`src/rtl/mux4_arb_pkg.sv`:
```
// Shared definitions for the four-way round-robin mux arbiter.
//   arb_state_e : arbiter FSM states (IDLE, GRANT)
//   N_REQ       : number of requesters (fixed at 4, select is 2 bits)
//   SEL_W       : width of the mux select / requester index
//   onehot()    : converts a requester index into a one-hot grant vector
package mux4_arb_pkg;

    localparam int N_REQ = 4;
    localparam int SEL_W = 2;

    typedef enum logic [0:0] {
        IDLE  = 1'b0,
        GRANT = 1'b1
    } arb_state_e;

    function automatic logic [N_REQ-1:0] onehot(input logic [SEL_W-1:0] idx);
        logic [N_REQ-1:0] v;
        v      = '0;
        v[idx] = 1'b1;
        return v;
    endfunction

endpackage

```
`src/rtl/rr_pick4.sv`:
```
// Combinational rotating-priority picker for four requesters.
// Scans i_req starting at i_ptr and wrapping modulo 4; the first set bit wins.
//   i_req [3:0] : request vector
//   i_ptr [1:0] : index with highest priority this round
//   o_any       : at least one request is set
//   o_idx [1:0] : winning index (equals i_ptr when o_any is low)
module rr_pick4
    import mux4_arb_pkg::*;
(
    input  logic [N_REQ-1:0] i_req,
    input  logic [SEL_W-1:0] i_ptr,
    output logic             o_any,
    output logic [SEL_W-1:0] o_idx
);

    always_comb begin
        o_any = 1'b0;
        o_idx = i_ptr;
        // Walk from the farthest offset back to offset 0 so that the candidate
        // closest to i_ptr is the last one written and therefore wins.
        for (int i = N_REQ - 1; i >= 0; i--) begin
            logic [SEL_W-1:0] cand;
            cand = i_ptr + SEL_W'(i);
            if (i_req[cand]) begin
                o_any = 1'b1;
                o_idx = cand;
            end
        end
    end

endmodule

```
`src/rtl/mux4_rr_arbiter.sv`:
```
// Round-robin arbiter sharing one 4:1 mux between four requesters.
// Grants one requester at a time, drives the mux select and forwards the
// granted requester's beats downstream. A grant ends on an accepted final
// beat, when the requester drops its request, or after MAX_BEATS accepted
// beats, so no requester can hold the mux indefinitely.
//
// Handshake: a beat transfers on a rising edge where out_valid and out_ready
// are both high. out_valid depends only on the granted request (never on
// out_ready); out_ready while out_valid is low has no effect.
//
// Ports:
//   clk        : clock, rising edge
//   rst        : synchronous reset, active high
//   req  [3:0] : per-requester request, held while beats remain
//   last [3:0] : per-requester final-beat marker (only granted index used)
//   out_ready  : downstream accepts a beat this cycle
//   gnt  [3:0] : one-hot grant, registered
//   sel  [1:0] : mux select, registered, index of gnt (held between grants)
//   out_valid  : beat valid toward downstream
//   out_last   : current beat ends the grant
//   busy       : high while in GRANT state (exposes the FSM state)
module mux4_rr_arbiter
    import mux4_arb_pkg::*;
#(
    parameter int MAX_BEATS = 8,
    parameter int CNT_W     = 8
)
(
    input  logic             clk,
    input  logic             rst,
    input  logic [N_REQ-1:0] req,
    input  logic [N_REQ-1:0] last,
    input  logic             out_ready,
    output logic [N_REQ-1:0] gnt,
    output logic [SEL_W-1:0] sel,
    output logic             out_valid,
    output logic             out_last,
    output logic             busy
);

    if (MAX_BEATS < 1 || MAX_BEATS > 255 || (2 ** CNT_W) <= MAX_BEATS) begin : g_bad_params
        $error("mux4_rr_arbiter: MAX_BEATS must be 1..255 and fit in CNT_W bits");
    end

    arb_state_e       r_state;
    logic [N_REQ-1:0] r_gnt;
    logic [SEL_W-1:0] r_sel;
    logic [SEL_W-1:0] r_ptr;
    logic [CNT_W-1:0] r_beat_cnt;

    arb_state_e       w_state_nxt;
    logic [N_REQ-1:0] w_gnt_nxt;
    logic [SEL_W-1:0] w_sel_nxt;
    logic [SEL_W-1:0] w_ptr_nxt;
    logic [CNT_W-1:0] w_cnt_nxt;

    logic             w_any;
    logic [SEL_W-1:0] w_idx;
    logic             w_in_grant;
    logic             w_req_sel;
    logic             w_valid;
    logic             w_cnt_max;
    logic             w_last_beat;
    logic             w_accept;
    logic             w_release;

    rr_pick4 u_pick (
        .i_req (req),
        .i_ptr (r_ptr),
        .o_any (w_any),
        .o_idx (w_idx)
    );

    assign w_in_grant  = (r_state == GRANT);
    assign w_req_sel   = req[r_sel];
    assign w_valid     = w_in_grant & w_req_sel;
    assign w_cnt_max   = (r_beat_cnt == CNT_W'(MAX_BEATS - 1));
    assign w_last_beat = w_valid & (last[r_sel] | w_cnt_max);
    assign w_accept    = w_valid & out_ready;
    // Withdrawal implies no beat was accepted, since out_valid was low.
    assign w_release   = (w_accept & w_last_beat) | ~w_req_sel;

    always_ff @(posedge clk) begin
        if (rst) begin
            r_state    <= IDLE;
            r_gnt      <= '0;
            r_sel      <= '0;
            r_ptr      <= '0;
            r_beat_cnt <= '0;
        end else begin
            r_state    <= w_state_nxt;
            r_gnt      <= w_gnt_nxt;
            r_sel      <= w_sel_nxt;
            r_ptr      <= w_ptr_nxt;
            r_beat_cnt <= w_cnt_nxt;
        end
    end

    always_comb begin
        w_state_nxt = r_state;
        w_gnt_nxt   = r_gnt;
        w_sel_nxt   = r_sel;
        w_ptr_nxt   = r_ptr;
        w_cnt_nxt   = r_beat_cnt;
        case (r_state)
            IDLE: begin
                if (w_any) begin
                    w_state_nxt = GRANT;
                    w_gnt_nxt   = onehot(w_idx);
                    w_sel_nxt   = w_idx;
                    w_cnt_nxt   = '0;
                end
            end
            GRANT: begin
                if (w_release) begin
                    w_state_nxt = IDLE;
                    w_gnt_nxt   = '0;
                    // Just-served index drops to lowest priority next round.
                    w_ptr_nxt   = r_sel + 1'b1;
                end else if (w_accept) begin
                    w_cnt_nxt = r_beat_cnt + 1'b1;
                end
            end
            default: begin
                w_state_nxt = IDLE;
                w_gnt_nxt   = '0;
            end
        endcase
    end

    assign gnt       = r_gnt;
    assign sel       = r_sel;
    assign busy      = w_in_grant;
    assign out_valid = w_valid;
    assign out_last  = w_last_beat;

    a_gnt_onehot0 : assert property (@(posedge clk) disable iff (rst) $onehot0(gnt));
    a_gnt_busy    : assert property (@(posedge clk) disable iff (rst) ((gnt != '0) == busy));
    a_valid_busy  : assert property (@(posedge clk) disable iff (rst) (out_valid |-> busy));

endmodule

```
`config.mk`:
```
export PLATFORM = ihp-sg13g2
export DESIGN_NAME = mux4_rr_arbiter
export DESIGN_NICKNAME = d
export VERILOG_FILES = /design/src/rtl/mux4_arb_pkg.sv /design/src/rtl/rr_pick4.sv /design/src/rtl/mux4_rr_arbiter.sv
export SDC_FILE = /design/constraint.sdc
export NUM_CORES = 1
export LEC_CHECK = 0
export ABC_AREA = 0
export BUFFER_PORTS_ARGS = -buffer_cell sg13g2_buf_2
export CAP_MARGIN = 25
export CORE_UTILIZATION = 37
export DETAILED_ROUTE_END_ITERATION = 7
export SLEW_MARGIN = 20
export SYNTH_ARGS = -nofsm -noshare
export SYNTH_HDL_FRONTEND = slang
export SYNTH_SLANG_ARGS = --single-unit
export TNS_END_PERCENT = 20
```
`constraint.sdc`:
```
create_clock -name clk -period 1.5 [get_ports clk]
set_clock_uncertainty 0.05 [all_clocks]
set_input_delay 0.075 -clock clk [delete_from_list [all_inputs] [get_ports clk]]
set_output_delay 0.075 -clock clk [all_outputs]
set_load 0.005 [all_outputs]
```
==> out/qor.txt, run 1 <==
outcome: finished, final reports clean
routing usage on Metal2: 12.7%
crit path from: sel[0]
number of hold buffers added after cts: 0
final net count: 187
Metal4 Use GR: 0%
Yosys reg bits: 17
DRT Wirelength: 3870 microns
clock slew at reported path FFs: 0.04 ns
commonest cells after routing, fill and taps aside: inv_1, buf_2, dfrbpq_1, tiehi, nor2_1
via count: 1,054
Die W: 109 microns
total number of yosys warnings: 1
placed insts: 169
clk buf depth: 2
Pleak: 0.188 uW
Mapped Cells: 134
Crit Path Max Fanout: 6
Root Driver: buf_4
Sw Ratio: 19.1%
Data arrival, critical path: 1.36 ns
DRT antenna net count: 0
simple-gate portion of the synthesized area: 29.1%
clock sinks: 17
Final Non-Filler Cells: 177
combinational family with the most area after synthesis: simple AND/OR/NAND/NOR gates
GRT Metal3 Usage: 7.87%
port bufs: 19
RSZ-0062 raised after global routing: no
min cycle time layout: 1.34 ns
CP Data Required Time: 1.52 ns
Top Ports: 20
post-synthesis compound-gate area fraction: 10.6%
gr usage total: 4.98%
Synth cell types: 30
CP delay by family, top: simple AND/OR/NAND/NOR gates
hold slack: 0.118 ns
Fill cells: 333
n_diodes: 0
clock share of power: 23.5%
Final setup viols: 0
Int Power: 838 uW
drt wl/cell: 21.9 microns
share of the synthesized area in the top cell type: 40.6%
pwr dens: 430 mW/mm^2
top cells by area, synth: dfrbpq_1, mux2_1, inv_1
Max Cap Viol: 0
# DRC: 0
Mapped Area: 0.00205 sq mm
Final period util: 89.4%
max-slew violations: 0
die area: 0.0120 sq mm
FP Rows: 19
Worst-Margin Slew: 0.263 ns
Mean Syn Cell Area: 15.3 sq um
ratio of cells with drive above 1 in the final layout: 14.7%
worst vdd ir: 1.32 mV
XOR/XNOR Fraction of Synth Area: 1.41%
post-CTS setup buffer count: 0
initial core utilization: 38.7%
router iterations before antenna repair: 4
GRT busiest layer: Metal2
Core ar.: 0.00531 sq mm
Synth Flop Type: dfrbpq_1
Worst path max stage delay: 0.28 ns
Crit Path Category: reg2reg
Chip Height: 109 microns
Reg2Reg Launch Point: sel[0]
post-synthesis sequential area ratio: 40.6%
NetSw: 197 uW
Min-Delay Startpoint: rst
largest area contributor in the netlist: dfrbpq_1
pin count of the biggest net entering global routing: 9
global-route wire length before repair: 6540 microns
later-pin clock latency in the skew report: 0.19 ns
vias in the first global route: 1,077
crit path buf inv count: 0
Worst Setup End Kind: register
GR Overflow Total: 0
sequential cell fraction of total power: 63.1%
Slew headroom: 89.5%
setup TNS: 0 ns
htree depth: 2
crit start category: register
Hold Crit Class: in2reg
fmax: 746 MHz
final hold violations: 0
P&R area growth vs syn: 17.2%
Iter 0 DRT Violations: 91
combinational share of power: 13.4%
Slowest cell on crit path: dfrbpq_1
mux contribution to synthesized area: 10.8%
tap cells: 0
max-fanout violation count: 0
CTS tree: done
CTS buffer count: 5
initial antenna violation count: 0
DP HPWL: 3050 microns
post-cts sizing count: 0
DR vias/cell: 5.95
crit-path cells: mux4_1 > and3_1 > nand3_1 > a221oi_1 > nor3_1
gpl congestion: 0.513
final core occ: 45.3%
[worst min-delay path, delay by kind of cell]
| family | cells | cell delay, ns |
|---|---|---|
| simple gates | 1 | 0.05 |
| buf+inv | 1 | 0.10 |
| mux | 1 | 0.10 |
[registers in the layout, summed over array words and instances, names as in the netlist]
name / count
r_beat_cnt: 8
gnt: 4
r_ptr: 2
sel: 2
busy: 1
[worst paths after layout]
path	endpoint	slack [ns]	cells after the start
hold / removal	gnt[1]	0.12	3
setup reg to reg	r_beat_cnt[4]	0.16	5
hold reg to reg	r_beat_cnt[6]	0.29	2
setup / recovery	r_beat_cnt[4]	0.16	5
[cell families after synthesis]
logic type,count (synthesis)
buffers and inverters,21
flip-flops,17
XOR/XNOR,2
AO/OA/AOI/OAI,20
multiplexers,10
other,1
AND/OR/NAND/NOR,63
[final cells by class]
type                    instances  area, sq um  area share, %
multi-input cells              95         1070           44.3
flip-flops and latches         17          833           34.6
repair buffers                 24          209           8.67
tie cells                      17          123           5.13
inverters                      16         87.1           3.62
clock buffers                   5         72.6           3.02
clock inverters                 3         16.3          0.679
[per-stage QoR]
step / area [sq um] / setup WS (ns) / total power (uW)
after floorplan: 2170 / 0.232 / 753
after global placement: 2320 / 0.232 / 797
after detailed placement: 2320 / 0.172 / 799
after CTS: 2410 / 0.156 / 1040
after global routing: 2410 / 0.0728 / 1080
final: 2410 / 0.159 / 1040
[layer usage]
metal | up-vias | share of wire [%] | wire [microns]
Metal1 | 552 | - | -
Metal2 | 477 | 52 | 2020
Metal3 | 25 | 45 | 1740
Metal4 | 0 | 2.9 | 111
Metal5 | - | 0 | 0
[Yosys cell counts, types with 4 or more instances]
cell      count
a21oi_1       7
a221oi_1      4
a22oi_1       4
and2_1        5
and3_1        6
dfrbpq_1     17
inv_1        16
mux2_1        8
nand2_1       9
nand2b_1      5
nand3_1       5
nand4_1       6
nor2_1       11
nor2b_1       7
[power by group through the flow]
stage / combinational, uW / clock (uW) / sequential (uW)
after CTS: 140 / 251 / 653
after global routing: 155 / 274 / 656
after global placement: 137 / 0 / 659
after detailed placement: 139 / 0 / 660
after floorplan: 97.7 / 0 / 656
final: 139 / 243 / 654
Note: power is estimated with default switching activity, not from simulation.
==> run 2: changes to the inputs <==
RECOVER_POWER = 25   (was default)
==> out/qor.txt, run 2 (same netlist as run 1, synthesis figures left out) <==
CTS tree: done (unchanged)
via count: 1,054 (unchanged)
Hold Crit Class: in2reg (unchanged)
GR Overflow Total: 0 (unchanged)
Crit Path Max Fanout: 6 (unchanged)
Final setup viols: 0 (unchanged)
DP HPWL: 3050 microns (unchanged)
port bufs: 19 (unchanged)
Root Driver: buf_4 (unchanged)
n_diodes: 0 (unchanged)
final hold violations: 0 (unchanged)
Largest register FFs: 8 (unchanged)
Worst Setup End Kind: register (unchanged)
P&R area growth vs syn: 16.7% (was 17.2%)
initial core utilization: 38.7% (unchanged)
outcome: finished, final reports clean (unchanged)
Slew headroom: 89.6% (was 89.5%)
pin count of the biggest net entering global routing: 9 (unchanged)
post-cts sizing count: 0 (unchanged)
later-pin clock latency in the skew report: 0.19 ns (about the same)
clock slew at reported path FFs: 0.04 ns (about the same)
die area: 0.0120 sq mm (unchanged)
htree depth: 2 (unchanged)
commonest cells after routing, fill and taps aside: inv_1, dfrbpq_1, tiehi (was inv_1, buf_2, dfrbpq_1, tiehi, nor2_1)
Worst-Margin Slew: 0.262 ns (was 0.263 ns)
fmax: 743 MHz (was 746 MHz)
gr usage total: 4.98% (unchanged)
Die W: 109 microns (unchanged)
# DRC: 0 (unchanged)
clock sinks: 17 (unchanged)
Fill cells: 333 (unchanged)
gpl congestion: 0.513 (unchanged)
router iterations before antenna repair: 4 (unchanged)
tap cells: 0 (unchanged)
RSZ-0062 raised after global routing: no (unchanged)
DRT antenna net count: 0 (unchanged)
setup TNS: 0 ns (unchanged)
ratio of cells with drive above 1 in the final layout: 11.3% (was 14.7%)
Chip Height: 109 microns (unchanged)
max-fanout violation count: 0 (unchanged)
CTS buffer count: 5 (unchanged)
drt wl/cell: 21.8 microns (was 21.9 microns)
number of hold buffers added after cts: 0 (unchanged)
post-CTS setup buffer count: 0 (unchanged)
Max Cap Viol: 0 (unchanged)
global-route wire length before repair: 6540 microns (unchanged)
Data arrival, critical path: 1.36 ns (about the same)
crit start category: register (unchanged)
vias in the first global route: 1,077 (unchanged)
DR vias/cell: 5.95 (unchanged)
Pleak: 0.189 uW (was 0.188 uW)
Crit Path Category: reg2reg (unchanged)
Core ar.: 0.00531 sq mm (unchanged)
final net count: 187 (unchanged)
CP Data Required Time: 1.52 ns (about the same)
max-slew violations: 0 (unchanged)
Final period util: 89.7% (was 89.4%)
register with the most flip-flops: r_beat_cnt (unchanged)
Top Ports: 20 (unchanged)
Final Power: 1030 uW (was 1040 uW)
post-place setup slack: 0.172 ns (unchanged)
commonest non-fill, non-tap cell in the layout: inv_1
worst vdd ir: 1.33 mV (was 1.32 mV)
initial antenna violation count: 0 (unchanged)
FP Rows: 19 (unchanged)
Iter 0 DRT Violations: 103 (was 91)
DRT Wirelength: 3860 microns (was 3870 microns)
setup ws final: 0.155 ns (was 0.159 ns)
min cycle time layout: 1.35 ns (was 1.34 ns)
clk buf depth: 2 (unchanged)
final core occ: 45.1% (was 45.3%)
pwr dens: 431 mW/mm^2 (was 430 mW/mm^2)
## run 2: path summary, 6_finish.rpt
path                                       to  cells past startpoint     startpoint  slack, ns
worst max register to register  r_beat_cnt[4]                      5         sel[0]       0.15
worst min register to register  r_beat_cnt[6]                      2  r_beat_cnt[6]       0.29
worst min-delay path                   gnt[1]                      3            rst       0.12
worst max-delay path            r_beat_cnt[4]                      5         sel[0]       0.15
## run 2: worst max-delay path, cell delays in order (launching register included)
cell and delay (ns):
dfrbpq_1 0.28, mux4_1 0.23, and3_1 0.17, nand3_1 0.22, a221oi_1 0.21, nor3_1 0.06
## run 2: cell type report
| cell class | instances | area, sq um | share of cell area [%] |
|---|---|---|---|
| clock buffers | 5 | 72.6 | 3.03 |
| clock inverters | 3 | 16.3 | 0.682 |
| inverters | 16 | 87.1 | 3.64 |
| multi-input cells | 95 | 1070 | 44.5 |
| flip-flops and latches | 17 | 833 | 34.8 |
| tie cells | 17 | 123 | 5.15 |
| repair buffers | 24 | 198 | 8.26 |
## run 2: per-layer routing
layer / vias to the layer above / wire length, microns / track usage (%) / part of all wire [%]
Metal1: 552 / - / - / -
Metal2: 476 / 2000 / 12.7 / 52
Metal3: 26 / 1750 / 7.87 / 45
Metal4: 0 / 112 / 0 / 2.9
Metal5: - / 0 / 0 / 0
## run 2: power breakdown
| part | switching, uW | internal, uW |
|---|---|---|
| combinational | 68.1 | 68.8 |
| sequential | 15.0 | 638 |
| clock | 115 | 128 |
## run 2: stage by stage
stage	cell area, sq um	hold slack, ns	instances
floorplan	2170	0.186	150
global placement	2320	0.263	169
detailed placement	2320	0.265	169
CTS	2410	0.116	177
global route	2400	0.118	177
finish	2400	0.118	177
